`src/rtl/lsq_pkg.sv`:
```
// lsq_pkg: shared configuration, operand types and queue entry layout for the load/store queue.
package lsq_pkg;
  localparam int LSQ_DEPTH_CFG = 8;
  localparam int BRU_BITS = 2;
  localparam int ROB_BITS = 4;
  typedef logic [$clog2(LSQ_DEPTH_CFG)-1:0] lsq_ent_t;
  typedef logic [2**BRU_BITS-1:0] br_mask_t;
  typedef logic [ROB_BITS-1:0] rob_ent_t;
  typedef logic [4:0] rreg_t;
  typedef logic [5:0] preg_t;
  typedef enum logic [2:0] {
    LSF_B  = 3'b000,
    LSF_H  = 3'b001,
    LSF_W  = 3'b010,
    LSF_BU = 3'b100,
    LSF_HU = 3'b101
  } load_store_f3_t;
  typedef enum logic {IDLE, WAIT_RESP} lsq_state_t;
  typedef struct packed {
    logic valid;
    logic addr_valid;
    logic committed;
    logic is_str;
    br_mask_t br_mask;
    logic [31:0] addr;
    load_store_f3_t f3;
    logic [31:0] str_val;
    rob_ent_t rob_idx;
    rreg_t rd;
    preg_t pd;
  } lsq_entry_t;
endpackage

```
`src/rtl/lsq_align.sv`:
```
// lsq_align: byte-lane mask, store data shift and load extraction/extension.
module lsq_align
  import lsq_pkg::*;
(
  input  load_store_f3_t f3,
  input  logic [1:0]     lane,
  input  logic [31:0]    str_val,
  input  logic [31:0]    rdata,
  output logic [3:0]     mask,
  output logic [31:0]    wdata,
  output logic [31:0]    ld_data
);
  logic [31:0] sh;
  always_comb begin
    mask = (f3[1:0] == 2'b00 ? 4'b0001 : f3[1:0] == 2'b01 ? 4'b0011 : 4'b1111) << lane;
    wdata = str_val << {lane, 3'b000};
    sh = rdata >> {lane, 3'b000};
    ld_data = f3 == LSF_B  ? {{24{sh[7]}}, sh[7:0]} :
              f3 == LSF_H  ? {{16{sh[15]}}, sh[15:0]} :
              f3 == LSF_BU ? {24'b0, sh[7:0]} :
              f3 == LSF_HU ? {16'b0, sh[15:0]} : sh;
  end
endmodule

```
`src/rtl/lsq.sv`:
```
// lsq: circular in-order load/store queue issuing one memory request at a time from its head,
// with branch-mask based squashing of the young suffix.
module lsq
  import lsq_pkg::*;
#(
  parameter int LSQ_DEPTH = LSQ_DEPTH_CFG,
  parameter int LSQ_BITS = $clog2(LSQ_DEPTH)
) (
  input  logic                clk,
  input  logic                rst,
  input  logic                alloc_valid,
  input  logic                alloc_is_str,
  input  br_mask_t            alloc_br_mask,
  output logic                alloc_ready,
  output logic [LSQ_BITS-1:0] alloc_idx,
  input  logic                ex_valid,
  input  logic [LSQ_BITS-1:0] ex_lsq_idx,
  input  logic [31:0]         ex_addr,
  input  load_store_f3_t      ex_ld_str_type,
  input  logic                ex_is_str,
  input  logic [31:0]         ex_str_val,
  input  rob_ent_t            ex_rob_idx,
  input  rreg_t               ex_rd,
  input  preg_t               ex_pd,
  input  logic                commit_str,
  input  logic                br_valid,
  input  logic                br_mispred,
  input  logic [BRU_BITS-1:0] br_idx,
  output logic [31:0]         dmem_addr,
  output logic [3:0]          dmem_rmask,
  output logic [3:0]          dmem_wmask,
  output logic [31:0]         dmem_wdata,
  input  logic [31:0]         dmem_rdata,
  input  logic                dmem_resp,
  output logic                deq_done,
  output logic [31:0]         deq_ld_data,
  output rreg_t               deq_rd,
  output preg_t               deq_pd,
  output rob_ent_t            deq_rob_idx,
  output logic                st_done,
  output rob_ent_t            st_done_rob_idx
);
  lsq_entry_t q [LSQ_DEPTH];
  lsq_state_t state, state_n;
  logic [LSQ_BITS-1:0] head, tail, k_off;
  logic [LSQ_BITS:0] count;
  logic [LSQ_DEPTH-1:0] kill;
  logic drop, mis, any_kill, kill_head, alloc_acc, ex_ok, go, pop, act;
  br_mask_t clr_mask;
  logic [31:0] req_addr, req_str_val, a_addr, a_sv, mask_w, wdata, ld_data;
  load_store_f3_t req_f3, a_f3;
  logic req_is_str, a_str;
  logic [3:0] mask;
  always_comb begin
    mis = br_valid & br_mispred;
    clr_mask = (br_valid & ~br_mispred) ? br_mask_t'(1) << br_idx : '0;
    for (int i = 0; i < LSQ_DEPTH; i++) kill[i] = mis & q[i].valid & q[i].br_mask[br_idx];
    any_kill = |kill;
    k_off = '0;
    for (int i = LSQ_DEPTH - 1; i >= 0; i--) if (kill[head + LSQ_BITS'(i)]) k_off = LSQ_BITS'(i);
    kill_head = kill[head];
    alloc_ready = (count != (LSQ_BITS + 1)'(LSQ_DEPTH)) & ~mis;
    alloc_idx = tail;
    alloc_acc = alloc_valid & alloc_ready;
    ex_ok = ex_valid & q[ex_lsq_idx].valid & ~kill[ex_lsq_idx];
    go = (state == IDLE) & q[head].valid & q[head].addr_valid &
         (~q[head].is_str | q[head].committed) & ~kill_head;
    pop = (state == WAIT_RESP) & dmem_resp & ~drop & ~kill_head;
    state_n = go ? WAIT_RESP : ((state == WAIT_RESP) & dmem_resp) ? IDLE : state;
    act = go | (state == WAIT_RESP);
    a_addr = go ? q[head].addr : req_addr;
    a_sv = go ? q[head].str_val : req_str_val;
    a_f3 = go ? q[head].f3 : req_f3;
    a_str = go ? q[head].is_str : req_is_str;
    mask_w = {28'b0, mask};
    dmem_addr = act ? {a_addr[31:2], 2'b00} : '0;
    dmem_rmask = (act & ~a_str) ? mask_w[3:0] : '0;
    dmem_wmask = (act & a_str) ? mask_w[3:0] : '0;
    dmem_wdata = (act & a_str) ? wdata : '0;
    deq_done = pop & ~req_is_str;
    deq_ld_data = deq_done ? ld_data : '0;
    deq_rd = deq_done ? q[head].rd : '0;
    deq_pd = deq_done ? q[head].pd : '0;
    deq_rob_idx = deq_done ? q[head].rob_idx : '0;
    st_done = ex_ok & ex_is_str;
    st_done_rob_idx = st_done ? ex_rob_idx : '0;
  end
  lsq_align u_align (
    .f3(a_f3), .lane(a_addr[1:0]), .str_val(a_sv), .rdata(dmem_rdata),
    .mask(mask), .wdata(wdata), .ld_data(ld_data)
  );
  always_ff @(posedge clk) begin
    if (rst) begin
      state <= IDLE;
      drop <= 1'b0;
      head <= '0;
      tail <= '0;
      count <= '0;
      req_addr <= '0;
      req_str_val <= '0;
      req_f3 <= LSF_B;
      req_is_str <= 1'b0;
      for (int i = 0; i < LSQ_DEPTH; i++) begin
        q[i].valid <= 1'b0;
        q[i].addr_valid <= 1'b0;
        q[i].committed <= 1'b0;
      end
    end else begin
      state <= state_n;
      drop <= (state == WAIT_RESP) & ~dmem_resp & (drop | kill_head);
      head <= head + LSQ_BITS'(pop);
      // Killed entries are always the youngest run, so the oldest kill becomes the new tail.
      if (mis & any_kill) begin
        tail <= head + k_off;
        count <= (LSQ_BITS + 1)'(k_off) - (LSQ_BITS + 1)'(pop);
      end else begin
        tail <= tail + LSQ_BITS'(alloc_acc);
        count <= count + (LSQ_BITS + 1)'(alloc_acc) - (LSQ_BITS + 1)'(pop);
      end
      if (go) begin
        req_addr <= q[head].addr;
        req_str_val <= q[head].str_val;
        req_f3 <= q[head].f3;
        req_is_str <= q[head].is_str;
      end
      for (int i = 0; i < LSQ_DEPTH; i++) begin
        q[i].br_mask <= q[i].br_mask & ~clr_mask;
        if (kill[i]) q[i].valid <= 1'b0;
      end
      if (ex_ok) begin
        q[ex_lsq_idx].addr <= ex_addr;
        q[ex_lsq_idx].f3 <= ex_ld_str_type;
        q[ex_lsq_idx].str_val <= ex_str_val;
        q[ex_lsq_idx].rob_idx <= ex_rob_idx;
        q[ex_lsq_idx].rd <= ex_rd;
        q[ex_lsq_idx].pd <= ex_pd;
        q[ex_lsq_idx].addr_valid <= 1'b1;
      end
      if (commit_str & q[head].valid & q[head].is_str) q[head].committed <= 1'b1;
      if (pop) q[head].valid <= 1'b0;
      if (alloc_acc) begin
        q[tail].valid <= 1'b1;
        q[tail].addr_valid <= 1'b0;
        q[tail].committed <= 1'b0;
        q[tail].is_str <= alloc_is_str;
        q[tail].br_mask <= alloc_br_mask & ~clr_mask;
      end
    end
  end
endmodule
```
`config.mk`:
```
export PLATFORM = ihp-sg13g2
export DESIGN_NAME = lsq
export DESIGN_NICKNAME = d
export VERILOG_FILES = /design/src/rtl/lsq_pkg.sv /design/src/rtl/lsq_align.sv /design/src/rtl/lsq.sv
export SDC_FILE = /design/constraint.sdc
export NUM_CORES = 1
export LEC_CHECK = 0
export ABC_CLOCK_PERIOD_IN_PS = 5100
export BUFFER_PORTS_ARGS = -buffer_cell sg13g2_buf_2
export CORE_MARGIN = 20
export CORE_UTILIZATION = 30
export CTS_CLUSTER_DIAMETER = 100
export DETAILED_ROUTE_END_ITERATION = 6
export MAX_ROUTING_LAYER = Metal4
export PLACE_DENSITY_LB_ADDON = 0.1
export REMOVE_ABC_BUFFERS = 1
export SLEW_MARGIN = 40
export SYNTH_ARGS = -nofsm -noshare
export SYNTH_HDL_FRONTEND = slang
export SYNTH_HIERARCHICAL = 1
export SYNTH_SLANG_ARGS = --single-unit
```
`constraint.sdc`:
```
create_clock -name clk -period 5.1 [get_ports clk]
set_clock_uncertainty 0.15 [all_clocks]
set_input_delay 0.51 -clock clk [delete_from_list [all_inputs] [get_ports clk]]
set_output_delay 0.51 -clock clk [all_outputs]
set_load 0.03 [all_outputs]
```
==> results.toml, run 1 <==
[clock_tree]
root_buffer = "buf_16"
holdBufCountCts = 0
tritoncts = "built"
cts_num_sinks = 800
htree_num_levels = 4
clkSlewWorstSetupHoldPaths_ns = 0.03
clock_path_buffers = 3
postCtsSetupRepairBufs = 0
clk_latency_ns = 0.38
post_cts_resized = 0
numCtsBuffers = 124

[detailed_routing]
wl_per_cell_um = 36.61
vias_per_cell = 5.793
wirelength_um = 156500
drcViolationCount = 0
firstDrtPassIters = 5
num_vias = 24771
final_antenna_net_count = 0
drt_first_iter_violations = 790

[layout]
final_nets = 4388
fin_cells = 4276
area_growth_pct = 16.28
mostFrequentLayoutCells = "800 x dfrbpq_1, 800 x tiehi, 703 x mux2_1"
n_fill_cell = 15194
drive_gt1_share_pct = 10.50

[timing]
period_share_pct = 85.76
hold_slack_ns = 0.1312
tightestPinTransition_ns = 0.8126
finalHoldViolCount = 0
post-route-min-period_ns = 4.374
setup_violations = 0
fmax_mhz = 228.6
drv_fanout = 1
worst_slack_ns = 0.7261
slew_viol_final = 0
rsz0062_at_grt = "no"
relSlewSlack_pct = 67.59

[die]
boundaryPins = 262
core-area_um2 = 242700
die-area_um2 = 285700
die_h_um = 534.5
floorplan.rows = 130
initial_core_util_pct = 30.22
die_w_um = 534.5
tap_cells = 0

[run_status]
status = "finished with violations"
violations = "max-fanout violations"

[global_route]
grt_first_pass_wirelength_um = 227700
antenna_found_initial = 1
grt_max_degree = 17
first_global_vias = 27958
grt-ovfl-total = 0
grt_usage_pct = 9.669

[critical_path]
timing.rr.start = "head[1]"
path_class = "flip-flop to primary output"
reg2reg_depth = 15
cp.required_ns = 4.44
end_kind = "primary output"
worst-r2r-setup-slack_ns = 1.73
timing.rr.end = "req_addr[8]"
path_max_fanout = 8
cp.arrival_ns = 3.71
startpoint_type = "flip-flop"

[synth]
synth_flop_cell = "dfrbpq_1"
synth_cell_types = 43
synthTopCellsByArea = "dfrbpq_1 53%, mux2_1 17%, mux4_1 9.6%"
yosysWarnings = 4
syn_area_um2 = 73360
yosysSeqAreaShare_pct = 53.43
synth_top_area_share_pct = 53.43
avgSynthCellArea_um2 = 23.62
syn_inst = 3106
ys_ff_latch = 800
yosys.area.top_type = "dfrbpq_1"

[worst_hold_path]
hold_path_end = "q[5][84]"
min_from = "q[5][84]"
hold_path.class = "flip-flop to flip-flop"
whs_path_depth = 2

[run]
drv_cap = 0

[placement]
dp_cells = 4129
io_buffers = 259
dp_hpwl_um = 117600
place.gp.congestion = 0.6427
pre_cts_slack_ns = 0.7470

[power]
p_leak_uw = 10.29
peakVddDrop_mv = 3.216
powerDensity_nw_per_um2 = 180.0
-- power by group --
group | switching (uW) | internal, uW
combinational | 244 | 237
clock | 2010 | 3870
sequential | 95.5 | 8880
-- Yosys cell counts, types with 2 or more instances --
cell type	number
a21oi_2	5
and3_1	4
buf_4	25
buf_1	200
buf_16	20
nand2b_1	8
nor4_2	2
nor2b_2	2
nor3_1	4
o21ai_1	166
inv_1	17
nor4_1	2
nor2b_1	57
xor2_1	3
buf_8	77
or2_1	12
and3_2	3
and2_1	261
a21o_1	4
nor2_1	58
dfrbpq_1	800
nand2_1	213
mux2_1	703
nor2_2	6
a22oi_1	27
mux4_1	185
nor3_2	7
nand3_1	13
nand3b_1	3
a221oi_1	13
xnor2_1	13
or4_1	3
nand2b_2	2
nand4_1	6
a21oi_1	154
buf_2	21
-- layer usage --
| layer | global-route usage, % | vias up | routed length [um] |
|---|---|---|---|
| Metal5 | - | - | 0 |
| Metal4 | 0 | 0 | 900 |
| Metal3 | 13.02 | 130 | 79360 |
| Metal2 | 15.19 | 11311 | 76280 |
| Metal1 | - | 13330 | - |
-- worst max-delay path: stages, from the launching register on --
cell	delay, ns
dfrbpq_1	0.31
buf_1	0.34
buf_1	0.27
buf_1	0.38
buf_1	0.41
mux4_1	0.32
and2_1	0.08
a21oi_1	0.09
o21ai_1	0.18
or2_1	0.15
a21oi_1	0.34
nand2_1	0.13
a21oi_1	0.10
and2_1	0.10
buf_2	0.11
-- flip-flops by register name, indices dropped and copies added (netlist names) --
register and cells:
req_f3 3, alloc_idx 3, req_is_str 1, drop 1, req_str_val 32, state 1, req_addr 32, q 720
count 4, head 3
-- stage by stage --
stage / instance area (um2) / power (uW) / util (%) / setup TNS, ns
global route: 85300 / 15780 / 35.14 / 0
detailed placement: 79060 / 9529 / 32.57 / 0
global placement: 79060 / 9530 / 32.57 / 0
floorplan: 74430 / 9333 / - / -690.89
finish: 85300 / 15360 / 35.14 / 0
CTS: 85290 / 15460 / 35.14 / 0
-- final cells by class --
class | count | area (um2) | share of cell area [%]
Multi-Input combinational cell | 1942 | 29310 | 34.36
Clock inverter | 9 | 63.50 | 0.07445
Sequential cell | 800 | 39190 | 45.95
Timing Repair Buffer | 566 | 4623 | 5.420
Tie cell | 802 | 5821 | 6.824
Clock buffer | 137 | 6171 | 7.234
Inverter | 19 | 110.7 | 0.1298
Antenna cell | 1 | 5.443 | 0.006381
-- how the worst max path moves through the flow --
stage	startpoint	to	slack [ns]	depth (start not counted)
2_1_floorplan	head[0]	deq_ld_data[0]	-5.62	12
3_3_place_gp	br_idx[1]	deq_ld_data[27]	0.81	18
3_5_place_dp	br_idx[1]	dmem_addr[8]	0.75	18
4_1_cts	head[1]	deq_ld_data[27]	0.53	14
5_1_grt	head[1]	deq_ld_data[27]	0.27	14
6_report	head[1]	deq_ld_data[27]	0.73	14
-- logic make-up after synthesis --
| logic type | count (synthesis) | share of synthesized area (%) |
|---|---|---|
| compound gates | 369 | 4.782 |
| buf+inv | 362 | 6.597 |
| xor+xnor | 16 | 0.3166 |
| other cells | 2 | 0.01979 |
| mux | 889 | 27.02 |
| simple gates | 668 | 7.833 |
| flops | 800 | 53.43 |
No activity file was read; power rests on OpenSTA's default activity.
==> inputs of run 2 (changes only) <==
- BUFFER_PORTS_ARGS: -buffer_cell sg13g2_buf_2 -> -buffer_cell sg13g2_buf_1
==> run 2 against run 1 <==
Against the previous run: the flow still finishes with violations (max-fanout violations); cell count grew 0.12%; die area unchanged; combinational power is 2% lower; first-iteration DRC count down 8.2%; via count is 1.0% lower; largest power group unchanged.
==> results.toml, run 2 (same netlist as run 1, synthesis figures left out) <==
[run_status]
status = "finished with violations"
violations = "max-fanout violations"

[detailed_routing]
final_antenna_net_count = 0
wirelength_um = 155500
drcViolationCount = 0
drt_first_iter_violations = 725
firstDrtPassIters = 5
num_vias = 24524
wl_per_cell_um = 36.32
vias_per_cell = 5.729

[clock_tree]
numCtsBuffers = 120
tritoncts = "built"
root_buffer = "buf_16"
htree_num_levels = 4
clkSlewWorstSetupHoldPaths_ns = 0.03
clk_latency_ns = 0.37
holdBufCountCts = 0
cts_num_sinks = 800
postCtsSetupRepairBufs = 0
clock_path_buffers = 3
post_cts_resized = 0

[die]
die_w_um = 534.5
die-area_um2 = 285700
core-area_um2 = 242700
die_h_um = 534.5
boundaryPins = 262
tap_cells = 0
initial_core_util_pct = 30.22
floorplan.rows = 130

[critical_path]
end_kind = "primary output"
cp_top_family = "buffers and inverters"
path_class = "flip-flop to primary output"
timing.rr.end = "req_addr[27]"
cp.arrival_ns = 3.81
startpoint_type = "flip-flop"
slowest_stage = "buf_1"
worst-r2r-setup-slack_ns = 1.54
path_max_fanout = 8
path_cells = "buf_1 -> buf_1 -> buf_1 -> buf_1 -> buf_1 -> buf_1 -> buf_1 -> buf_1 -> mux4_1 -> and2_1 -> a21oi_1 -> o21ai_1 -> nor2b_1 -> buf_1"
crit_path_max_incr_delay_ns = 0.36
cpMostUsedCell = "buf_1"
cp.required_ns = 4.44
worst-path-buf-inv = 9
reg2reg_depth = 13
timing.rr.start = "head[0]"

[timing]
drv_fanout = 1
post-route-min-period_ns = 4.466
fmax_mhz = 223.9
period_share_pct = 87.56
rsz0062_at_grt = "no"
relSlewSlack_pct = 64.54
finalHoldViolCount = 0
slew_viol_final = 0
tightestPinTransition_ns = 0.8890
setup_violations = 0

[layout]
multiInputGateArea_um2 = 29310
largest_reg_flops = 720
largest_register = "q"
reg_top3 = "q x720, req_addr x32, req_str_val x32"
postLayoutCellArea_um2 = 84760
area_growth_pct = 15.55
ff_latch_area_um2 = 39190
drive_gt1_share_pct = 4.465
mostFrequentLayoutCells = "800 x dfrbpq_1, 800 x tiehi, 703 x mux2_1"
final_nets = 4395
n_fill_cell = 15147

[global_route]
grt_first_pass_wirelength_um = 226400
grt-ovfl-total = 0
antenna_found_initial = 4
grt_max_degree = 17
first_global_vias = 27748
grt_usage_pct = 9.584

[worst_hold_path]
hold_path.class = "flip-flop to flip-flop"
hold_path_end = "q[2][85]"
min_from = "q[2][85]"
whs_path_depth = 2

[placement]
place.gp.congestion = 0.6499
io_buffers = 259
dp_hpwl_um = 117300
placed_area_um2 = 78740

[power]
p_int_uw = 12850
powerDensity_nw_per_um2 = 179.2
p_leak_uw = 10.32
power_frac_comb_pct = 3.1
pwr-share-clk_pct = 37.8
pwr-share-seq_pct = 59.1
p_switching_uw = 2328
peakVddDrop_mv = 3.347
switching_share_pct = 15.33
finalPower_uw = 15190

[run]
drv_cap = 0
==> run 2: changes by cell type in the layout (fill, tap and decap cells not counted), sizes merged <==
cell | before | now
buf | 703 | 709
inv | 28 | 25
antennanp | 1 | 3
==> run 2: through the flow <==
step / utilization (%) / hold slack [ns] / setup TNS [ns] / setup slack, ns / cells
floorplan: - / 0.1123 / -690.89 / -5.619 / 3563
global placement: 32.44 / 0.1268 / 0 / 0.7559 / 4140
detailed placement: 32.44 / 0.1282 / 0 / 0.7736 / 4140
CTS: 34.92 / 0.1321 / 0 / 0.3494 / 4278
global route: 34.92 / 0.1338 / 0 / 0.1338 / 4281
finish: 34.92 / 0.1321 / 0 / 0.6343 / 4281
==> run 2: how the worst max path moves through the flow <==
stage              start              end  slack [ns]  cells after the start
2_1_floorplan    head[0]   deq_ld_data[0]       -5.62                     12
3_3_place_gp   br_idx[1]  deq_ld_data[18]        0.76                     18
3_5_place_dp   br_idx[1]   dmem_wdata[17]        0.77                     20
4_1_cts          head[0]    dmem_addr[27]        0.35                     14
5_1_grt          head[0]     dmem_addr[6]        0.13                     14
6_report         head[0]    dmem_addr[27]        0.63                     14
==> run 2: tightest hold or removal path: stages (launching register included) <==
cell and delay [ns]:
dfrbpq_1 0.17, nand2_1 0.04, o21ai_1 0.04
==> run 2: per-layer routing <==
metal,GRT usage (%),vias to the layer above,routed length (um)
Metal1,-,13353,-
Metal2,15.29,11083,77360
Metal3,12.71,88,77550
Metal4,0.01435,0,565
Metal5,-,-,0
==> run 2: power groups by stage <==
stage                     sequential, uW  clock [uW]  combinational (uW)
after floorplan                     9010           0                 323
after global placement              9060           0                 467
after detailed placement            9050           0                 468
after CTS                           8980        5840                 471
after global routing                9000        6060                 532
final                               8980        5740                 470
==> run 2: layout make-up <==
cell class              count  area share, %
diodes                      3        0.01927
clock buffers             132          7.038
clock inverters             6        0.04709
inverters                  19         0.1306
multi-input cells        1942          34.58
flip-flops and latches    800          46.24
tie cells                 802          6.867
repair buffers            577          5.078
==> inputs of run 3 (changes only) <==
- CTS_BUF_LIST: unset -> sg13g2_buf_2 sg13g2_buf_4 sg13g2_buf_8
==> run 3 against run 2 <==
Against the previous run: the run still ends with max-fanout violations unresolved; total power down 14%; count of clock-buffer cells in the layout shrank 2; global-route usage hardly changed; sequential cell count is the same; cell count about the same; sequential share of layout area up 1.6 points; sequential power is essentially flat; critical path type unchanged.
==> results.toml, run 3 (same netlist as run 1, synthesis figures left out) <==
[run_status]
status = "finished with violations"
violations = "max-fanout violations"

[clock_tree]
cts_num_sinks = 800
tritoncts = "built"
holdBufCountCts = 0
numCtsBuffers = 120
clkSlewWorstSetupHoldPaths_ns = 0.04
htree_num_levels = 4
clk_latency_ns = 0.43
root_buffer = "buf_8"
post_cts_resized = 0
clock_path_buffers = 3
postCtsSetupRepairBufs = 0

[timing]
period_share_pct = 89.14
rsz0062_at_grt = "no"
tightestPinTransition_ns = 0.9003
drv_fanout = 1
setup_violations = 0
finalHoldViolCount = 0
hold_slack_ns = 0.1378
post-route-min-period_ns = 4.546
fmax_mhz = 220.0
relSlewSlack_pct = 64.09
slew_viol_final = 0

[critical_path]
cpMostUsedCell = "buf_1"
end_kind = "primary output"
path_class = "flip-flop to primary output"
startpoint_type = "flip-flop"
path_max_fanout = 8
cp.required_ns = 4.44
worst-path-buf-inv = 9
crit_path_max_incr_delay_ns = 0.35
worst-r2r-setup-slack_ns = 1.52
path_cells = "buf_1 -> buf_1 -> buf_1 -> buf_1 -> buf_1 -> buf_1 -> buf_1 -> buf_1 -> mux4_1 -> and2_1 -> a21oi_1 -> o21ai_1 -> nor2b_1 -> buf_1"
cp_top_family = "buffers and inverters"
slowest_stage = "buf_1"
cp.arrival_ns = 3.89

[placement]
dp_hpwl_um = 117300
io_buffers = 259
place.gp.congestion = 0.6499

[layout]
area_growth_pct = 11.64
fin_util_pct = 33.74
n_fill_cell = 15394
reg_top3 = "q x720, req_addr x32, req_str_val x32"
mostFrequentLayoutCells = "800 x dfrbpq_1, 800 x tiehi, 703 x mux2_1"
final_nets = 4395
multiInputGateArea_um2 = 29310
ff_latch_area_um2 = 39190
drive_gt1_share_pct = 4.465
largest_reg_flops = 720
largest_register = "q"

[detailed_routing]
drcViolationCount = 0
firstDrtPassIters = 6
wl_per_cell_um = 36.34
drt_first_iter_violations = 720
metal4_length_um = 728
num_vias = 24576
metal2Wirelength_um = 77360
dr_wl_metal3_um = 77500
vias_per_cell = 5.739
final_antenna_net_count = 0
wirelength_um = 155600

[global_route]
grt_first_pass_wirelength_um = 226200
antenna_found_initial = 4
grt_max_degree = 17
grt-ovfl-total = 0
first_global_vias = 27731
grt_usage_pct = 9.581

[die]
die-area_um2 = 285700
tap_cells = 0
die_h_um = 534.5
floorplan.rows = 130
boundaryPins = 262
core-area_um2 = 242700
die_w_um = 534.5
initial_core_util_pct = 30.22

[run]
drv_cap = 0

[worst_hold_path]
hold_path.class = "flip-flop to flip-flop"

[power]
powerDensity_nw_per_um2 = 158.8
peakVddDrop_mv = 2.219
p_leak_uw = 10.41
run 3: changes by cell type in the layout (fill, tap and decap cells not counted):
| cell | change |
|---|---|
| buf_8 | +129 |
| antennanp | +1 |
| inv_4 | +1 |
| inv_8 | +1 |
| buf_16 | -131 |
run 3: cell type report:
class,count,area share (%)
timing repair buffer,577,5.255
tie,802,7.107
inverter,19,0.1351
multi-input combinational,1942,35.79
clock inverter,8,0.08419
sequential,800,47.86
clock buffer,130,3.744
antenna,4,0.02659
run 3: worst register-to-register path, stage by stage, from the launching register on:
cell and delay [ns]:
dfrbpq_1 0.32, buf_1 0.20, buf_1 0.29, buf_1 0.31, buf_1 0.32, buf_1 0.27
buf_1 0.24, buf_1 0.31, buf_1 0.36, mux4_1 0.31, and2_1 0.09, a21oi_1 0.12
o21ai_1 0.10, and2_1 0.09
run 3: report_power, final:
group	switching, uW	internal [uW]
Clock	1690	1880
Sequential	97.8	8860
Combinational	243	226
run 3: metrics by stage:
| step | worst slack [ns] | instances | area [um2] | power (uW) | TNS [ns] |
|---|---|---|---|---|---|
| after global placement | 0.7559 | 4140 | 78740 | 9523 | 0 |
| after detailed placement | 0.7736 | 4140 | 78740 | 9522 | 0 |
| final | 0.5537 | 4282 | 81890 | 13000 | 0 |
| after global routing | 0.06137 | 4281 | 81890 | 13390 | 0 |
| after floorplan | -5.619 | 3563 | 74430 | 9333 | -690.89 |
| after CTS | 0.3097 | 4278 | 81870 | 13090 | 0 |
run 3: path summary, 6_finish.rpt:
kind / from / end / cells past startpoint
max: head[0] / dmem_addr[27] / 14
min: q[3][82] / q[3][82] / 2
max reg2reg: head[0] / req_addr[27] / 13
min reg2reg: q[3][82] / q[3][82] / 2
run 3: layer usage:
layer   vias to the layer above  global-route usage, %  share of wire (%)
Metal1                    13334                      -                  -
Metal2                    11127                  15.27                 50
Metal3                      115                  12.72                 50
Metal4                        0                0.01435               0.47
Metal5                        -                      -                  0
